File: src/rtl/instruction_fetch_stage_pkg.sv
// Shared definitions for the instruction fetch stage: reset/NOP defaults,
// FSM state encoding and the sequential-PC helper.
package instruction_fetch_stage_pkg;

  localparam logic [31:0] DEFAULT_RESET_PC = 32'h0000_0000;
  localparam logic [31:0] DEFAULT_NOP_WORD = 32'd0;
  localparam logic [31:0] PC_STEP          = 32'd4;

  typedef enum logic {
    FETCH = 1'b0,
    HOLD  = 1'b1
  } fetch_state_t;

  // Modulo-2^32 add; the low two bits pass through untouched.
  function automatic logic [31:0] next_seq_pc(input logic [31:0] pc);
    return pc + PC_STEP;
  endfunction

endpackage

File: src/rtl/pc_register.sv
// Program counter: 32-bit async-reset register with a load port and a
// +4 sequential increment path. Load has priority over increment.
module pc_register
  import instruction_fetch_stage_pkg::*;
#(
  parameter logic [31:0] RESET_PC = DEFAULT_RESET_PC
) (
  input  logic        clk,
  input  logic        rst,
  input  logic        load_en,
  input  logic [31:0] load_value,
  input  logic        inc_en,
  output logic [31:0] pc
);

  always_ff @(posedge clk or posedge rst) begin
    if (rst) begin
      pc <= RESET_PC;
    end else if (load_en) begin
      pc <= load_value;
    end else if (inc_en) begin
      pc <= next_seq_pc(pc);
    end
  end

endmodule

File: src/rtl/instruction_fetch_stage.sv
// Instruction fetch stage: requests words from instruction memory, buffers one
// for the IF/ID register, parks one more in a skid register, handles redirects.
module instruction_fetch_stage
  import instruction_fetch_stage_pkg::*;
#(
  parameter logic [31:0] RESET_PC = DEFAULT_RESET_PC,
  parameter logic [31:0] NOP_WORD = DEFAULT_NOP_WORD
) (
  input  logic        Clk,
  input  logic        Reset,
  input  logic        Fetch_Enable,
  input  logic        Branch_Taken,
  input  logic [31:0] Branch_Target,
  output logic        IMem_Req,
  output logic [31:0] IMem_Addr,
  input  logic        IMem_Ready,
  input  logic [31:0] IMem_Data,
  output logic [31:0] Instruction_IF,
  output logic [31:0] PC_Plus_4_IF
);

  fetch_state_t state, state_next;

  logic [31:0] pc;
  logic        pc_load;
  logic        pc_inc;
  logic [31:0] pc_load_value;

  logic [31:0] inst_buf, inst_buf_next;
  logic [31:0] buf_pc, buf_pc_next;
  logic        buf_valid, buf_valid_next;
  logic [31:0] skid_inst, skid_inst_next;
  logic        discard, discard_next;
  logic [31:0] redirect_pc, redirect_pc_next;

  pc_register #(
    .RESET_PC(RESET_PC)
  ) u_pc_register (
    .clk       (Clk),
    .rst       (Reset),
    .load_en   (pc_load),
    .load_value(pc_load_value),
    .inc_en    (pc_inc),
    .pc        (pc)
  );

  always_ff @(posedge Clk or posedge Reset) begin
    if (Reset) begin
      state <= FETCH;
    end else begin
      state <= state_next;
    end
  end

  // A redirect outranks everything; an in-flight access cannot be cancelled,
  // so its response is swallowed later via the discard latch.
  always_comb begin
    state_next       = state;
    inst_buf_next    = inst_buf;
    buf_pc_next      = buf_pc;
    buf_valid_next   = buf_valid;
    skid_inst_next   = skid_inst;
    discard_next     = discard;
    redirect_pc_next = redirect_pc;
    pc_load          = 1'b0;
    pc_inc           = 1'b0;
    pc_load_value    = Branch_Target;

    if (Branch_Taken) begin
      buf_valid_next = 1'b0;
      if (state == HOLD) begin
        pc_load    = 1'b1;
        state_next = FETCH;
      end else if (IMem_Ready) begin
        pc_load      = 1'b1;
        discard_next = 1'b0;
      end else begin
        discard_next     = 1'b1;
        redirect_pc_next = Branch_Target;
      end
    end else if (state == FETCH) begin
      if (Fetch_Enable) begin
        buf_valid_next = 1'b0;
      end
      if (IMem_Ready) begin
        if (discard) begin
          pc_load       = 1'b1;
          pc_load_value = redirect_pc;
          discard_next  = 1'b0;
        end else if (!buf_valid || Fetch_Enable) begin
          inst_buf_next  = IMem_Data;
          buf_pc_next    = pc;
          buf_valid_next = 1'b1;
          pc_inc         = 1'b1;
        end else begin
          // Buffer is stalled: park the word and stop requesting.
          skid_inst_next = IMem_Data;
          state_next     = HOLD;
        end
      end
    end else if (Fetch_Enable) begin
      // PC still names the parked word, so it becomes the buffered address.
      inst_buf_next = skid_inst;
      buf_pc_next   = pc;
      pc_inc        = 1'b1;
      state_next    = FETCH;
    end
  end

  always_ff @(posedge Clk or posedge Reset) begin
    if (Reset) begin
      inst_buf    <= '0;
      buf_pc      <= '0;
      buf_valid   <= 1'b0;
      skid_inst   <= '0;
      discard     <= 1'b0;
      redirect_pc <= '0;
    end else begin
      inst_buf    <= inst_buf_next;
      buf_pc      <= buf_pc_next;
      buf_valid   <= buf_valid_next;
      skid_inst   <= skid_inst_next;
      discard     <= discard_next;
      redirect_pc <= redirect_pc_next;
    end
  end

  assign IMem_Req       = (state == FETCH);
  assign IMem_Addr      = pc;
  assign Instruction_IF = buf_valid ? inst_buf : NOP_WORD;
  assign PC_Plus_4_IF   = buf_valid ? next_seq_pc(buf_pc) : '0;

endmodule

File: config.mk
export PLATFORM = ihp-sg13g2
export DESIGN_NAME = instruction_fetch_stage
export DESIGN_NICKNAME = d
export VERILOG_FILES = /design/src/rtl/instruction_fetch_stage_pkg.sv /design/src/rtl/pc_register.sv /design/src/rtl/instruction_fetch_stage.sv
export SDC_FILE = /design/constraint.sdc
export NUM_CORES = 1
export LEC_CHECK = 0
export BUFFER_PORTS_ARGS = -buffer_cell sg13g2_buf_1
export CORE_ASPECT_RATIO = 0.8
export CORE_MARGIN = 20
export CORE_UTILIZATION = 30
export CTS_CLUSTER_SIZE = 5
export DETAILED_ROUTE_END_ITERATION = 7
export PLACE_DENSITY = 0.51
export RECOVER_POWER = 25
export SETUP_SLACK_MARGIN = 0.02
export SLEW_MARGIN = 10
export SYNTH_ARGS = -nofsm -noshare
export SYNTH_HDL_FRONTEND = slang
export SYNTH_HIERARCHICAL = 1
export SYNTH_SLANG_ARGS = --single-unit
File: constraint.sdc
create_clock -name Clk -period 3.8 [get_ports Clk]
set_input_delay 0.19 -clock Clk [delete_from_list [all_inputs] [get_ports Clk]]
set_output_delay 0.19 -clock Clk [all_outputs]
set_load 0.02 [all_outputs]
File: ihp-sg13g2_excerpts/config.mk
# From ihp-sg13g2/config.mk (excerpt)
# A value set with ?= is a default, which the design's own settings replace.
export DONT_USE_CELLS += \
sg13g2_lgcp_1 \
sg13g2_sighold \
sg13g2_slgcp_1 \
sg13g2_dfrbp_2
export MIN_ROUTING_LAYER    ?= Metal2
export MAX_ROUTING_LAYER    ?= Metal5
File: ihp-sg13g2_excerpts/tech.lef
# From ihp-sg13g2/lef/sg13g2_tech.lef (excerpt)
LAYER Metal1
  TYPE ROUTING ;
  DIRECTION HORIZONTAL ;
  PITCH 0.42 ;
  WIDTH 0.16 ;
END Metal1
LAYER Metal2
  TYPE ROUTING ;
  DIRECTION VERTICAL ;
  PITCH 0.48 ;
  WIDTH 0.20 ;
END Metal2
LAYER Metal3
  TYPE ROUTING ;
  DIRECTION HORIZONTAL ;
  PITCH 0.42 ;
  WIDTH 0.20 ;
END Metal3
LAYER Metal4
  TYPE ROUTING ;
  DIRECTION VERTICAL ;
  PITCH 0.48 ;
  WIDTH 0.20 ;
END Metal4
LAYER Metal5
  TYPE ROUTING ;
  DIRECTION HORIZONTAL ;
  PITCH 0.42 ;
  WIDTH 0.20 ;
END Metal5
# From ihp-sg13g2/lef/sg13g2_stdcell.lef (excerpt)
SITE CoreSite
  CLASS CORE ;
  SIZE 0.48 BY 3.78 ;
END CoreSite
File: ihp-sg13g2_excerpts/setRC.tcl
# From ihp-sg13g2/setRC.tcl (excerpt)
# kohm/um and pF/um, for estimates until the routed wires are extracted.
set_layer_rc -layer Metal2 -resistance 2.53519E-03 -capacitance 1.69121E-04
set_layer_rc -layer Metal3 -resistance 1.54329E-03 -capacitance 1.82832E-04
set_layer_rc -layer Metal4 -resistance 6.31424E-04 -capacitance 1.66454E-04
set_layer_rc -layer Metal5 -resistance 6.84051E-04 -capacitance 8.57431E-05
set_wire_rc -signal -resistance 2.07259E-03 -capacitance 1.73072E-04
set_wire_rc -clock -resistance 2.48603E-03 -capacitance 1.44812E-04
File: ihp-sg13g2_excerpts/cells.lib
/* Excerpt of the cell library that the flow read, with its values unchanged. It holds, for a
   selection of cell families, the type with the most instances after synthesis of the first run. It
   also covers part of the worst setup path after layout of the first run. Some of that path's arcs
   have their delay table, in full. Further tables are examples, with their first few index points
   only. Everything else is left out. */
/* ihp-sg13g2/lib/sg13g2_stdcell_typ_1p20V_25C.lib */
library (sg13g2_stdcell_typ_1p20V_25C) {
  delay_model : table_lookup;
  capacitive_load_unit (1,pf);
  leakage_power_unit : "1pW";
  time_unit : "1ns";
  voltage_unit : "1V";
  nom_temperature : 25;
  nom_voltage : 1.2;
  operating_conditions (sg13g2_stdcell_typ_1p20V_25C) {
    process : 1;
    temperature : 25;
    voltage : 1.2;
  }
  power_lut_template (POWER_7x7ds1) {
    variable_1 : input_transition_time;
    variable_2 : total_output_net_capacitance;
  }
  lu_table_template (TIMING_DELAY_7x7ds1) {
    variable_1 : input_net_transition;
    variable_2 : total_output_net_capacitance;
  }
  power_lut_template (passive_POWER_7x1ds1) {
    variable_1 : input_transition_time;
  }
  cell (sg13g2_and2_1) {
    area : 9.072;
    cell_leakage_power : 137.61;
    pin (X) {
      direction : "output";
      function : "(A*B)";
      max_capacitance : 0.3;
    }
    pin (A) {
      direction : "input";
      capacitance : 0.00254256;
    }
    pin (B) {
      direction : "input";
      capacitance : 0.00253612;
    }
  }
  cell (sg13g2_dfrbpq_1) {
    area : 48.9888;
    cell_leakage_power : 510.516;
    pin (Q) {
      direction : "output";
      function : "IQ";
      max_capacitance : 0.3;
    }
    pin (CLK) {
      direction : "input";
      capacitance : 0.00276968;
      internal_power () {
        rise_power (passive_POWER_7x1ds1) {
          index_1 ("0.0186, 0.0966, 0.174");
          values ( \
            "0.0110468, 0.0106605, 0.0106869" \
          );
        }
      }
    }
    pin (D) {
      direction : "input";
      capacitance : 0.00141962;
    }
    pin (RESET_B) {
      direction : "input";
      capacitance : 0.00508666;
    }
    ff (IQ,IQN) {
      clear : "RESET_B'";
      clocked_on : "CLK";
      next_state : "D";
    }
  }
  cell (sg13g2_mux2_1) {
    area : 18.144;
    cell_leakage_power : 246.339;
    pin (X) {
      direction : "output";
      function : "(!S*A0)+(S*A1)";
      max_capacitance : 0.3;
      internal_power () {
        related_pin : "S";
        rise_power (POWER_7x7ds1) {
          index_1 ("0.0186, 0.0966");
          index_2 ("0.001, 0.0234, 0.039");
          values ( \
            "0.00907677, 0.00945737, 0.00948487", \
            "0.00898543, 0.00934673, 0.00940513" \
          );
        }
      }
    }
    pin (A0) {
      direction : "input";
      capacitance : 0.00278055;
    }
    pin (A1) {
      direction : "input";
      capacitance : 0.00288461;
    }
    pin (S) {
      direction : "input";
      capacitance : 0.00505031;
    }
  }
  cell (sg13g2_nand2_1) {
    area : 7.2576;
    cell_leakage_power : 81.2456;
    pin (Y) {
      direction : "output";
      function : "!(A*B)";
      max_capacitance : 0.3;
    }
    pin (A) {
      direction : "input";
      capacitance : 0.00288593;
    }
    pin (B) {
      direction : "input";
      capacitance : 0.00297812;
    }
  }
  cell (sg13g2_nand4_1) {
    area : 10.8864;
    pin (Y) {
      direction : "output";
      function : "!(A*B*C*D)";
      max_capacitance : 0.3;
      timing () {
        related_pin : "C";
        timing_sense : negative_unate;
        timing_type : combinational;
        cell_fall (TIMING_DELAY_7x7ds1) {
          index_1 ("0.0186, 0.0966, 0.174, 0.3294, 0.6408, 1.263, 2.5074");
          index_2 ("0.001, 0.0234, 0.039, 0.0648, 0.108, 0.18, 0.3");
          values ( \
            "0.0791897, 0.257114, 0.379621, 0.581898, 0.920276, 1.48483, 2.42468", \
            "0.10484, 0.287102, 0.410026, 0.612881, 0.951772, 1.51633, 2.45636", \
            "0.122763, 0.31317, 0.436788, 0.639716, 0.978718, 1.5433, 2.48382", \
            "0.149237, 0.359991, 0.487556, 0.692292, 1.03187, 1.59691, 2.53813", \
            "0.184844, 0.43981, 0.57861, 0.793643, 1.13878, 1.70466, 2.64554", \
            "0.231357, 0.56474, 0.728882, 0.968928, 1.3381, 1.91894, 2.86522", \
            "0.305536, 0.750595, 0.96008, 1.24848, 1.67121, 2.30329, 3.28792" \
          );
        }
      }
    }
    pin (A) {
      direction : "input";
      capacitance : 0.00287103;
    }
    pin (B) {
      direction : "input";
      capacitance : 0.00301034;
    }
    pin (C) {
      direction : "input";
      capacitance : 0.00302907;
    }
    pin (D) {
      direction : "input";
      capacitance : 0.00299934;
    }
  }
  cell (sg13g2_nor3_1) {
    area : 9.072;
    pin (Y) {
      direction : "output";
      function : "!(A+B+C)";
      max_capacitance : 0.3;
      timing () {
        related_pin : "C";
        timing_sense : negative_unate;
        timing_type : combinational;
        cell_rise (TIMING_DELAY_7x7ds1) {
          index_1 ("0.0186, 0.0966, 0.174, 0.3294, 0.6408, 1.263, 2.5074");
          index_2 ("0.001, 0.0234, 0.039, 0.0648, 0.108, 0.18, 0.3");
          values ( \
            "0.05497, 0.255903, 0.392517, 0.618077, 0.995398, 1.62475, 2.67217", \
            "0.079928, 0.28532, 0.42247, 0.648649, 1.02742, 1.6559, 2.70405", \
            "0.0963977, 0.315647, 0.452484, 0.678887, 1.0568, 1.68655, 2.73439", \
            "0.11943, 0.375461, 0.516709, 0.74326, 1.12112, 1.75048, 2.79877", \
            "0.152682, 0.473243, 0.633798, 0.873176, 1.25466, 1.88333, 2.93113", \
            "0.200094, 0.611651, 0.809913, 1.09075, 1.50509, 2.14683, 3.19143", \
            "0.268871, 0.802406, 1.05985, 1.41127, 1.91209, 2.6306, 3.7215" \
          );
        }
      }
    }
    pin (A) {
      direction : "input";
      capacitance : 0.00301098;
    }
    pin (B) {
      direction : "input";
      capacitance : 0.00302226;
    }
    pin (C) {
      direction : "input";
      capacitance : 0.00289876;
    }
  }
  cell (sg13g2_o21ai_1) {
    area : 9.072;
    cell_leakage_power : 126.64;
    pin (Y) {
      direction : "output";
      function : "!((A1+A2)*B1)";
      max_capacitance : 0.3;
    }
    pin (A1) {
      direction : "input";
      capacitance : 0.00337155;
    }
    pin (A2) {
      direction : "input";
      capacitance : 0.0033406;
    }
    pin (B1) {
      direction : "input";
      capacitance : 0.00320963;
    }
  }
}
; Yosys cells after proc, flatten, opt, wreduce, memory -nomap -nowiden
; Index checks and enable logic that the tools add are counted.
[classes]
add_sub_neg = 2
n_mux = 47
order_cmp = 0
div = 0
bitwise_logic = 5
n_eq_ne = 3
n_shift = 0
reduce_logical = 10
n_mul = 0
[op_table]
columns = cell, n
row1 = $mux W32, 18
row2 = $add A32 B3 Y32 const B, 2
row3 = $mux W1, 29
row4 = $reduce_and A5 Y1, 2
row5 = $reduce_bool A2 Y1, 4
row6 = $ne A2 B2 Y1 const B, 3
row7 = $not A1 Y1, 5
row8 = $reduce_and A3 Y1, 1
row9 = $reduce_and A2 Y1, 1
row10 = $logic_not A1 Y1, 1
row11 = $logic_or A1 B1 Y1, 1
[word_totals]
word_cells = 75
rom_bits = 0
output_inout_bits = 97
memories = 0
input_bits = 69
register_bits = 163
ram_bits = 0
latch_bits = 0

; Depth between registers and ports, before layout
; Gate-level depths: netlist of the first run.
[logic_depth]
ltp_word = 9
ltp_mapped = 11
mapped_depth_nobuf = 8

; By module
; The synthesis of the first run kept the hierarchy.
[modules_own_cells]
columns = module, area_per_inst_um2, cells_per_inst, seq_area_each_um2, instances
row1 = instruction_fetch_stage, 12448.6, 557, 6417.5, 1
row2 = pc_register, 3093.6, 186, 1567.6, 1

; Worst setup path before layout of the first run
; OpenSTA, ideal clock, no wires.
[synth_timing]
path_type = reg-to-reg
from = reg state
to = reg u_pc_register.pc[24]
required_time_ns = 3.672
period_less_slack_ns = 1.732
path_slack_ns = 2.068
arrival_ns = 1.604
setup_time_ns = 0.128
path_buffers = 3
stages_incl_launch_ff = 12
cell_sequence = dfrbpq_1 -> buf_4 -> inv_2 -> a21oi_1 -> nor3_2 -> buf_2 -> nand4_1 -> nor3_2 -> buf_2 -> nand4_1 -> xor2_1 -> o21ai_1
[synth_via]
elab_chain_cells = 3
elab_cells_between_ends = 9
cone_classes = mux (8) / reduce/logical (1)
[synth_lines]
columns = item, line_no
row1 = "start, declared", instruction_fetch_stage.sv:22  ; fetch_state_t state, state_next;
row2 = "start signal, assigned", instruction_fetch_stage.sv:51  ; state <= state_next;
row3 = $mux W1, instruction_fetch_stage.sv:81  ; end else if (state == FETCH) begin
row4 = $mux W1, instruction_fetch_stage.sv:69  ; if (Branch_Taken) begin
row5 = net pc_inc, instruction_fetch_stage.sv:26  ; logic pc_inc;
row6 = $reduce_bool A2 Y1 (no line), -
row7 = "end signal, assigned", pc_register.sv:20  ; pc <= load_value;
row8 = "end signal, assigned", pc_register.sv:22  ; pc <= next_seq_pc(pc);
row9 = "end, declared", pc_register.sv:13  ; output logic [31:0] pc
; The timed path passes the listed nets, and every way through them passes these cells.
; A chain may end at the register's enable or synchronous reset.

; Worst setup path in the final report of the first run
[layout_timing]
from = reg buf_pc[3]
to = out PC_Plus_4_IF[24]
[layout_via]
elab_chain_cells = 2
[layout_lines]
columns = item, line_no
row1 = "start, declared", instruction_fetch_stage.sv:30  ; logic [31:0] buf_pc, buf_pc_next;
row2 = "start signal, assigned", instruction_fetch_stage.sv:120  ; buf_pc <= buf_pc_next;
row3 = $add A32 B3 Y32, instruction_fetch_stage_pkg.sv:16  ; return pc + PC_STEP;
row4 = $mux W32, instruction_fetch_stage.sv:131  ; assign PC_Plus_4_IF = buf_valid ? next_seq_pc(buf_pc) : '0;
row5 = "end, declared", instruction_fetch_stage.sv:19  ; output logic [31:0] PC_Plus_4_IF
; Every way passes these cells.

; Use of the excerpt's cells after synthesis of the first run
[synth_cells_by_type]
columns = cell, n, total_area_um2
row1 = mux2_1, 206, 3737.7
row2 = dfrbpq_1, 163, 7985.2
row3 = and2_1, 57, 517.1
row4 = nand2_1, 49, 355.6
row5 = o21ai_1, 37, 335.7
row6 = nand4_1, 21, 228.6
row7 = nor3_1, 3, 27.2
row8 = types not in the excerpt (22), 207, 2355.1
row9 = all cells, 743, 15542.2

; Cell delays on the worst setup path of the routed design of the first run
; Extracted parasitics: loads include the wires, and delays are computed at the effective capacitance, not at the whole load.
[layout_launch]
path_type = reg-to-output
launch_clk_at_ns = 0.3690
[layout_arcs]
columns = cell, pins, edges, wire_delay_in_ns, in_slew_ns, output_load_pF, arc_delay_ns
row1 = dfrbpq_1, CLK -> Q, rise -> rise, 0.0000, 0.0260, 0.0271, 0.2352
row2 = and4_1, B -> X, rise -> rise, 0.0004, 0.1158, 0.0397, 0.2936
row3 = nand4_1, C -> Y, rise -> fall, 0.0011, 0.1753, 0.0485, 0.5114
row4 = nor3_1, C -> Y, fall -> rise, 0.0008, 0.5446, 0.0056, 0.2047
row5 = mux2_1, S -> X, rise -> fall, 0.0000, 0.1832, 0.0081, 0.2160
row6 = buf_1, A -> X, fall -> fall, 0.0001, 0.0484, 0.0220, 0.1172
[layout_capture]
arrival_ns = 1.9500
required_time_ns = 3.6100
path_slack_ns = 1.6600

==> reports/metrics.csv, run 1 <==
stage,metric,value,unit
timing,max-fanout violation count,1,
power_and_ir_drop,Leak Pwr,2133,nW
clocking,clock buffer depth,3,
synth,Syn Inst Count,743,
die,tap cell count,0,
setup_path,Crit path largest cell delay,510,ps
synth,ranking of synthesized cells by area,"dfrbpq_1, mux2_1, and2_1",
finish,Synth-to-Final Area Change,19.55,%
clocking,PostCTS Resize Cnt,0,
route,WL final,32.96,mm
route,Residual DRC,0,
timing,Slew headroom,0.7828,
timing,final hold vios,0,
die,Die ar.,71730,um2
setup_path,CP cell instances,"and4_1, nand4_1, nor3_1, mux2_1, buf_1",
finish,Nets,1080,
grt,Top Usage Layer GRT,Metal2,
route,Metal2 WL,18.01,mm
setup_path,Worst setup EP type,output port,
finish,Finished Cell Area,18580,um2
route,DR WL/cell,32.57,um
synth,post-synth top area share,0.5138,
timing,RSZ-0062 raised after global routing,no,
finish,"most common cell after layout, fill and taps aside",buf_1,
setup_path,arrival time worst endpoint,1950,ps
route,1st-iter DRT viols,191,
route,routed length on Metal4,97,um
placed_design,count of input and output buffers,165,
grt,initial antenna violation count,0,
grt,Metal4 usage,0,
timing,minimum clock period,2140,ps
clocking,root buffer cell,buf_8,
synth,mapped cell area,15540,um2
setup_path,r2r setup slk,1750,ps
finish,post-layout util,0.3653,
finish,"commonest non-fill, non-tap cells in the layout","buf_1, mux2_1, dfrbpq_1",
synth,"area leader, netlist",dfrbpq_1,
die,die width,294.5,um
power_and_ir_drop,maximum vdd ir drop,0.003433,V
synth,count of different cell masters after synthesis,29,
timing,setup TNS,0,ps
route,drt via density,5.981,
grt,Metal2 usage,0.1497,
route,Metal3 wire len,14.85,mm
timing,Highest Clock Rate,467.3,MHz
timing,setup violators final,0,
finish,share of layout cells above drive strength 1,0.06225,
flow_run,Max-Cap Viols,0,
finish,Fill cells,3183,
timing,final worst path period share,0.5632,
clocking,H-Tree Depth,5,
outcome,failing checks,max-fanout violations,
grt,gr usage total,0.06142,
hold_path,Min-Delay Path Class,input port to flop,
clocking,register clock-pin slew on the reported worst setup and hold paths,30,ps
setup_path,Critical path buffers and inverters,1,
finish,# diodes,0,
outcome,status,"complete, but fails checks",
synth,Mean Syn Cell Area,20.92,um2
setup_path,"delay-heaviest family, CP",simple AND/OR/NAND/NOR gates,
clocking,clock sink count,163,
timing,max-slew violation count,0,
route,Vias,6053,
synth,#FFs+latches synth,163,
die,die extent in y,243.6,um
clocking,post-CTS setup buffers,0,
timing,Slew @ Worst Pin,544.6,ps
placed_design,HPWL Detailed,25.88,mm
grt,Metal3 usage,0.1008,
die,CORE AREA,50870,um2
placed_design,placed instance area,16650,um2
grt,vias in the first global route,6735,
clocking,CTS tree,done,
route,Detail Route Antenna Nets,0,
placed_design,Routability Congestion,0.4822,
setup_path,crit path kind,flop to output port,
synth,"Seq/Total Area, Yosys",0.5138,
setup_path,CP Launch Type,flop,
die,row cnt,53,
grt,first-pass GRT wire length,49.87,mm
synth,syn_nets,812,
die,Initial Util,0.3055,
timing,fin worst setup slack,1660,ps
route,First-pass DRT Iterations,4,
clocking,CTS buffer count,49,
setup_path,critical path data required time,3610,ps
synth,yosys warns,4,
placed_design,pre-CTS setup slack,1659,ps
power_and_ir_drop,PwrDens,297.2,nW/um2
timing,post-route clock skew,7.097,ps
clocking,clock latency on the worst-skew pair,370,ps
grt,largest net degree at the start of global routing,17,
grt,global route overflow,0,
setup_path,CP max stage cell,nand4_1,
setup_path,Crit Path Max Fanout,8,
die,I/O pins,166,
## through the flow
| step | hold WS (ps) | std cells | total power, mW |
|---|---|---|---|
| finish | 26.26 | 1012 | 5.522 |
| global route | 0.1628 | 1012 | 5.760 |
| CTS | 1.067 | 1008 | 5.573 |
| detailed placement | 308.5 | 935 | 3.718 |
| global placement | 308.2 | 935 | 3.715 |
| floorplan | 292.3 | 743 | 3.507 |
## cell usage after synthesis, drive strengths merged
cell,n
xnor2,10
nand4,21
nor2b,4
nand2,49
inv,13
xor2,28
dfrbpq,163
or3,8
nor2,33
mux2,207
nand3b,1
buf,54
nor4,3
and4,6
o21ai,37
and3,3
a21oi,13
dlygate4sd1,1
nand3,18
and2,57
nor3,13
or4,1
## worst register-to-register path: stages (launching register included)
cell	delay, ps
dfrbpq_1	210
inv_1	80
a21oi_1	90
nor3_2	120
nand4_1	300
nor3_2	340
buf_1	230
buf_1	180
nand4_1	150
xor2_1	130
o21ai_1	90
## layer usage
metal | vias up | share of wire
Metal1 | 3251 | -
Metal2 | 2767 | 0.55
Metal3 | 35 | 0.45
Metal4 | 0 | 0.0029
Metal5 | - | 0
## layout make-up
type / count / area (um2) / share of cell area
repair buffers: 272 / 2201 / 0.1184
clock buffers: 49 / 1504 / 0.08095
multi-input cells: 512 / 6802 / 0.3661
clock inverters: 3 / 16.33 / 0.0008788
flip-flops and latches: 163 / 7985 / 0.4297
inverters: 13 / 72.58 / 0.003906
## final timing paths
kind	from	cells past startpoint	to
setup / recovery	buf_pc[3]	5	PC_Plus_4_IF[24]
hold / removal	Branch_Target[3]	2	redirect_pc[3]
setup reg to reg	buf_valid	10	u_pc_register/pc[24]
hold reg to reg	inst_buf[6]	1	inst_buf[6]
max in group asynchronous	Reset	6	redirect_pc[4]
min in group asynchronous	Reset	2	u_pc_register/pc[19]
## kinds of logic after synthesis
family / after synthesis / synth area share
XOR/XNOR: 38 / 0.03549
AO/OA/AOI/OAI: 50 / 0.02919
buffers and inverters: 68 / 0.04856
multiplexers: 207 / 0.2418
AND/OR/NAND/NOR: 217 / 0.1312
flip-flops: 163 / 0.5138
## state kept, by name, summed over array words and instances, names as in the netlist
| signal | count |
|---|---|
| buf_pc | 32 |
| inst_buf | 32 |
| redirect_pc | 32 |
| skid_inst | 32 |
| u_pc_register/pc | 32 |
| buf_valid | 1 |
| discard | 1 |
| state | 1 |
## power by group
| part | switching, mW | internal, mW |
|---|---|---|
| registers | 0.222 | 2.82 |
| clock network | 0.569 | 1.25 |
| logic | 0.310 | 0.349 |
| total | 1.10 | 4.42 |
## repair_timing
item | CTS | global route
endpoints found under the hold margin | 21 | 4
hold buffers | 21 | 4
setup endpoints to repair | 0 | 0
(Power assumes the default switching activity.)
==> inputs of run 2 (changes only) <==
--- a/config.mk
+++ b/config.mk
@@ -11,7 +11,7 @@
 export CORE_UTILIZATION = 30
 export CTS_CLUSTER_SIZE = 5
 export DETAILED_ROUTE_END_ITERATION = 7
-export PLACE_DENSITY = 0.51
+export PLACE_DENSITY = 0.53
 export RECOVER_POWER = 25
 export SETUP_SLACK_MARGIN = 0.02
 export SLEW_MARGIN = 10
==> constraint.sdc (replaced) <==
create_clock -name Clk -period 1.8 [get_ports Clk]
set_input_delay 0.09 -clock Clk [delete_from_list [all_inputs] [get_ports Clk]]
set_output_delay 0.09 -clock Clk [all_outputs]
set_load 0.02 [all_outputs]
==> run 2 against run 1 <==
The run still ends with max-fanout violations unresolved; clock skew hardly changed; first-iteration DRC count is 44% higher; register-to-register slack got worse by 1600 ps; final cell count is 7.9% higher; sequential power increased by 110%; wire length up 1.2%; worst setup slack got worse by 1600 ps; core utilization grew 2.2 points; global-route usage hardly changed.
==> reports/metrics.csv, run 2 (synthesis gave the netlist of run 1 again) <==
stage,metric,value,unit
finish,# diodes,0,
hold_path,hold worst-path end,discard,
route,First-pass DRT Iterations,4,
finish,"most common cell after layout, fill and taps aside",buf_1,
die,Die ar.,71730,um2
clocking,register clock-pin slew on the reported worst setup and hold paths,30,ps
route,Detail Route Antenna Nets,0,
timing,setup TNS,0,ps
timing,minimum clock period,1690,ps
power_and_ir_drop,PwrDens,597.6,nW/um2
power_and_ir_drop,Pint,9.412,mW
setup_path,Critical path buffers and inverters,2,
grt,Metal4 usage,0,
power_and_ir_drop,Switching Fraction,0.2003,
grt,largest net degree at the start of global routing,17,
timing,Highest Clock Rate,591.5,MHz
grt,global route overflow,0,
route,Vias,6414,
route,Residual DRC,0,
grt,Top Usage Layer GRT,Metal2,
setup_path,Crit path largest cell delay,220,ps
grt,vias in the first global route,7216,
power_and_ir_drop,Design Power,11.77,mW
route,drt via density,5.874,
timing,max-slew violation count,0,
clocking,clock sink count,163,
timing,final worst path period share,0.9392,
die,tap cell count,0,
outcome,failing checks,max-fanout violations,
finish,Nets,1160,
setup_path,Critical R2R Launch,state,
power_and_ir_drop,switching power,2.359,mW
setup_path,CP Launch Type,flop,
setup_path,Crit Path Max Fanout,8,
setup_path,crit path kind,flop to output port,
die,Initial Util,0.3055,
setup_path,"delay-heaviest family, CP",simple AND/OR/NAND/NOR gates,
power_and_ir_drop,clock power share,0.329,
finish,share of layout cells above drive strength 1,0.09066,
route,1st-iter DRT viols,275,
timing,final hold vios,0,
outcome,status,"complete, but fails checks",
flow_run,Max-Cap Viols,0,
placed_design,count of input and output buffers,165,
setup_path,critical path data required time,1710,ps
finish,"commonest non-fill, non-tap cells in the layout","buf_1, mux2_1, dfrbpq_1",
route,WL final,33.34,mm
power_and_ir_drop,Reg power frac,0.544,
setup_path,FF-to-FF path depth,8,
setup_path,arrival time worst endpoint,1600,ps
setup_path,Worst setup EP type,output port,
clocking,H-Tree Depth,5,
timing,post-route clock skew,6.843,ps
power_and_ir_drop,Leak Pwr,2088,nW
grt,first-pass GRT wire length,50.52,mm
timing,Slew headroom,0.8403,
setup_path,CP cell instances,"and4_1, nand4_1, buf_4, nor3_1, mux2_1, buf_1",
finish,Synth-to-Final Area Change,26.75,%
timing,Slew @ Worst Pin,400.5,ps
grt,Metal2 usage,0.1483,
die,row cnt,53,
clocking,clock buffer depth,3,
hold_path,worst hold path depth,3,
die,die width,294.5,um
power_and_ir_drop,maximum vdd ir drop,0.006923,V
power_and_ir_drop,combinational share of power,0.128,
setup_path,r2r setup slk,160,ps
die,I/O pins,166,
die,CORE AREA,50870,um2
setup_path,Reg-to-Reg End,inst_buf[3],
placed_design,Routability Congestion,0.4844,
timing,max-fanout violation count,1,
clocking,CTS buffer count,49,
grt,initial antenna violation count,0,
grt,Metal3 usage,0.1022,
timing,RSZ-0062 raised after global routing,yes,
setup_path,CP max stage cell,dfrbpq_1,
placed_design,HPWL Detailed,26.03,mm
clocking,CTS tree,done,
hold_path,Min-Delay Path Class,input port to flop,
hold_path,hold path start,IMem_Ready,
clocking,root buffer cell,buf_8,
timing,setup violators final,0,
clocking,clock latency on the worst-skew pair,370,ps
die,die extent in y,243.6,um
route,DR WL/cell,30.53,um
grt,gr usage total,0.06149,
==> run 2: through the flow <==
step	hold WS (ps)	utilization	setup slack [ps]	cell area [um2]	std cells
after floorplan	213.8	-	67.70	15540	743
after global placement	295.3	0.3328	156.1	16930	960
after detailed placement	300.9	0.3328	121.0	16930	960
after CTS	3.434	0.3852	37.34	19600	1085
after global routing	14.17	0.3872	2.123	19700	1092
final	31.81	0.3872	109.5	19700	1092
==> run 2: worst min-delay path, stage by stage <==
cell	delay, ps
buf_1	70
nor2b_1	100
nor2_1	70
==> run 2: worst max path at each step <==
stage / startpoint / to / slack (ps) / depth (start not counted)
floorplan: state / u_pc_register/pc[24] / 70 / 11
global placement: IMem_Ready / buf_pc[11] / 160 / 9
detailed placement: IMem_Ready / u_pc_register/pc[25] / 120 / 10
CTS: buf_pc[2] / PC_Plus_4_IF[18] / 40 / 6
global route: buf_pc[2] / PC_Plus_4_IF[24] / 2 / 6
finish: buf_pc[14] / PC_Plus_4_IF[24] / 110 / 6
==> run 2: area by class of cell <==
class / count / area, um2
Clock buffer: 49 / 1504
Clock inverter: 3 / 16.33
Fill cell: 3133 / 31170
Inverter: 13 / 72.58
Multi-Input combinational cell: 512 / 6811
Sequential cell: 163 / 7996
Timing Repair Buffer: 352 / 3299
==> run 2: what timing repair did <==
item	CTS	global route
cloned	0	0
hold buffers	67	0
hold endpoints to repair	77	0
setup endpoints to repair	18	48
setup buffers	6	7
pin swaps	2	5
resized for setup	4	20
==> run 2: routing by layer <==
metal | wire (um) | part of all wire
Metal5 | 0 | 0
Metal4 | 454 | 0.014
Metal3 | 15120 | 0.45
Metal2 | 17770 | 0.53
==> run 2: power by group through the flow <==
stage	combinational, mW	clock (mW)	sequential, mW
2_1_floorplan	1.05	0	6.34
3_3_place_gp	1.42	0	6.44
3_5_place_dp	1.43	0	6.44
4_1_cts	1.53	3.93	6.41
5_1_grt	1.66	4.09	6.50
6_report	1.50	3.87	6.40
==> inputs of run 3 (changes only) <==
--- a/config.mk
+++ b/config.mk
@@ -11,7 +11,6 @@
 export CORE_UTILIZATION = 30
 export CTS_CLUSTER_SIZE = 5
 export DETAILED_ROUTE_END_ITERATION = 7
-export PLACE_DENSITY = 0.53
 export RECOVER_POWER = 25
 export SETUP_SLACK_MARGIN = 0.02
 export SLEW_MARGIN = 10
==> constraint.sdc (replaced) <==
create_clock -name Clk -period 1.8 [get_ports Clk]
set_input_delay 0.09 -clock Clk [delete_from_list [all_inputs] [get_ports Clk]]
set_output_delay 0.09 -clock Clk [all_outputs]
set_load 0.01 [all_outputs]
==> run 3 against run 2 <==
The flow still finishes with violations (max-fanout violations); flip-flop and latch count did not move; total power fell by 0.74%; global-route usage fell by 0.12 points; first-iteration DRC count rose by 11%; largest cell class unchanged; highest routed layer is now Metal5; sequential power barely moved; fmax rose by 1.3%; hold slack improved by 10 ps; wire length fell by 1.9%; die area did not move.
==> reports/metrics.csv, run 3 (synthesis gave the netlist of run 1 again) <==
stage,metric,value,unit
die,die width,294.5,um
clocking,root buffer cell,buf_8,
timing,max-fanout violation count,1,
placed_design,HPWL Detailed,25.44,mm
die,CORE AREA,50870,um2
clocking,clock latency on the worst-skew pair,370,ps
route,1st-iter DRT viols,305,
clocking,CTS tree,done,
timing,Slew headroom,0.8320,
setup_path,CP most frequent cell,buf_1,
flow_run,Max-Cap Viols,0,
grt,gr usage total,0.06024,
finish,Fill cells,3117,
route,Residual DRC,0,
route,First-pass DRT Iterations,4,
setup_path,CP Launch Type,flop,
route,Vias,6409,
route,Metal3 wire len,14.47,mm
timing,RSZ-0062 raised after global routing,yes,
setup_path,CP max stage cell,and4_2,
power_and_ir_drop,Leak Pwr,2095,nW
route,DR WL/cell,30.36,um
grt,initial antenna violation count,0,
route,drt via density,5.945,
route,Detail Route Antenna Nets,0,
timing,final hold vios,0,
finish,Nets,1146,
setup_path,Critical R2R Launch,state,
finish,"commonest non-fill, non-tap cells in the layout","buf_1, mux2_1, dfrbpq_1",
setup_path,Worst setup EP type,output port,
grt,global route overflow,0,
die,tap cell count,0,
outcome,failing checks,max-fanout violations,
timing,setup TNS,0,ps
setup_path,critical path data required time,1710,ps
die,Die ar.,71730,um2
die,die extent in y,243.6,um
route,WL final,32.73,mm
timing,Highest Clock Rate,599.0,MHz
timing,fin worst setup slack,130.6,ps
setup_path,CP cell instances,"and4_2, buf_1, nand4_1, nor3_2, mux2_1, buf_1",
finish,Synth-to-Final Area Change,25.90,%
finish,share of layout cells above drive strength 1,0.08627,
clocking,CTS buffer count,49,
setup_path,crit path kind,flop to output port,
clocking,register clock-pin slew on the reported worst setup and hold paths,30,ps
setup_path,Crit path largest cell delay,270,ps
setup_path,arrival time worst endpoint,1580,ps
placed_design,count of input and output buffers,165,
timing,final worst path period share,0.9274,
timing,minimum clock period,1669,ps
finish,# diodes,0,
die,Initial Util,0.3055,
timing,setup violators final,0,
setup_path,Crit Path Max Fanout,7,
hold_path,hold path start,IMem_Ready,
clocking,clock buffer depth,3,
placed_design,pre-CTS setup slack,113.0,ps
grt,vias in the first global route,6917,
timing,Slew @ Worst Pin,421.3,ps
hold_path,Min-Delay Path Class,input port to flop,
route,Metal2 WL,17.58,mm
clocking,H-Tree Depth,5,
finish,Multi-input gate area,6809,um2
setup_path,Reg-to-Reg End,buf_pc[13],
grt,largest net degree at the start of global routing,17,
die,row cnt,53,
clocking,clock sink count,163,
finish,Reg area,7996,um2
hold_path,hold worst-path end,discard,
outcome,status,"complete, but fails checks",
timing,max-slew violation count,0,
placed_design,Routability Congestion,0.4860,
power_and_ir_drop,PwrDens,597.2,nW/um2
setup_path,FF-to-FF path depth,8,
timing,post-route clock skew,6.727,ps
setup_path,r2r setup slk,160,ps
die,I/O pins,166,
grt,first-pass GRT wire length,49.38,mm
route,routed length on Metal4,662,um
finish,"most common cell after layout, fill and taps aside",buf_1,
hold_path,worst hold path depth,3,
power_and_ir_drop,maximum vdd ir drop,0.01025,V
==> run 3: cell types whose count changed in the layout (fill, tap and decap cells not counted) <==
cell,previous run,this run
buf_8,38,37
and3_1,1,2
a21oi_1,13,12
buf_4,3,4
nor3_2,11,10
buf_1,259,251
and3_2,2,1
dlygate4sd3_1,67,66
a21oi_2,0,1
nor3_1,2,3
buf_2,18,13
==> run 3: worst max-delay path by stage <==
stage,from,to
5_1_grt,buf_pc[2],PC_Plus_4_IF[31]
2_1_floorplan,state,u_pc_register/pc[24]
3_3_place_gp,IMem_Ready,buf_pc[22]
4_1_cts,buf_pc[16],PC_Plus_4_IF[31]
6_report,buf_pc[2],PC_Plus_4_IF[31]
3_5_place_dp,IMem_Ready,buf_pc[22]
==> run 3: per-layer routing <==
metal	track usage	up-vias	part of all wire
Metal5	0	-	0.00043
Metal4	0.0004834	2	0.020
Metal1	-	3384	-
Metal3	0.09762	73	0.44
Metal2	0.1480	2950	0.54
==> run 3: layout make-up <==
cell class,count,area share
sequential,163,0.4086
multi-input combinational,512,0.3480
clock inverter,3,0.0008345
inverter,13,0.003709
timing repair buffer,338,0.1620
clock buffer,49,0.07687
==> run 3: worst max-delay path, delay by kind of cell (launching register included) <==
family / cells / cell delay [ps]
buf+inv: 2 / 200
mux: 1 / 200
simple gates: 3 / 610
flops: 1 / 210
==> run 3: timing repair <==
| action | in CTS | in global routing |
|---|---|---|
| hold endpoints to repair | 80 | 0 |
| hold buffers | 66 | 0 |
| setup buffers | 1 | 7 |
| pin swaps | 1 | 5 |
| resized for setup | 2 | 19 |
| setup endpoints to repair | 6 | 37 |
==> run 3: stage by stage <==
stage	cells	total power, mW	hold WS (ps)	area [um2]	util
after floorplan	743	7.295	213.8	15540	-
after global placement	952	7.740	293.5	16870	0.3317
after detailed placement	952	7.770	296.6	16870	0.3317
after CTS	1071	11.76	19.07	19480	0.3830
after global routing	1078	12.14	42.19	19570	0.3847
final	1078	11.69	42.29	19570	0.3847
==> run 3: report_power, final <==
group / internal, mW / switching, mW
combinational: 0.803 / 0.588
sequential: 5.96 / 0.466
clock: 2.64 / 1.22
total: 9.41 / 2.28
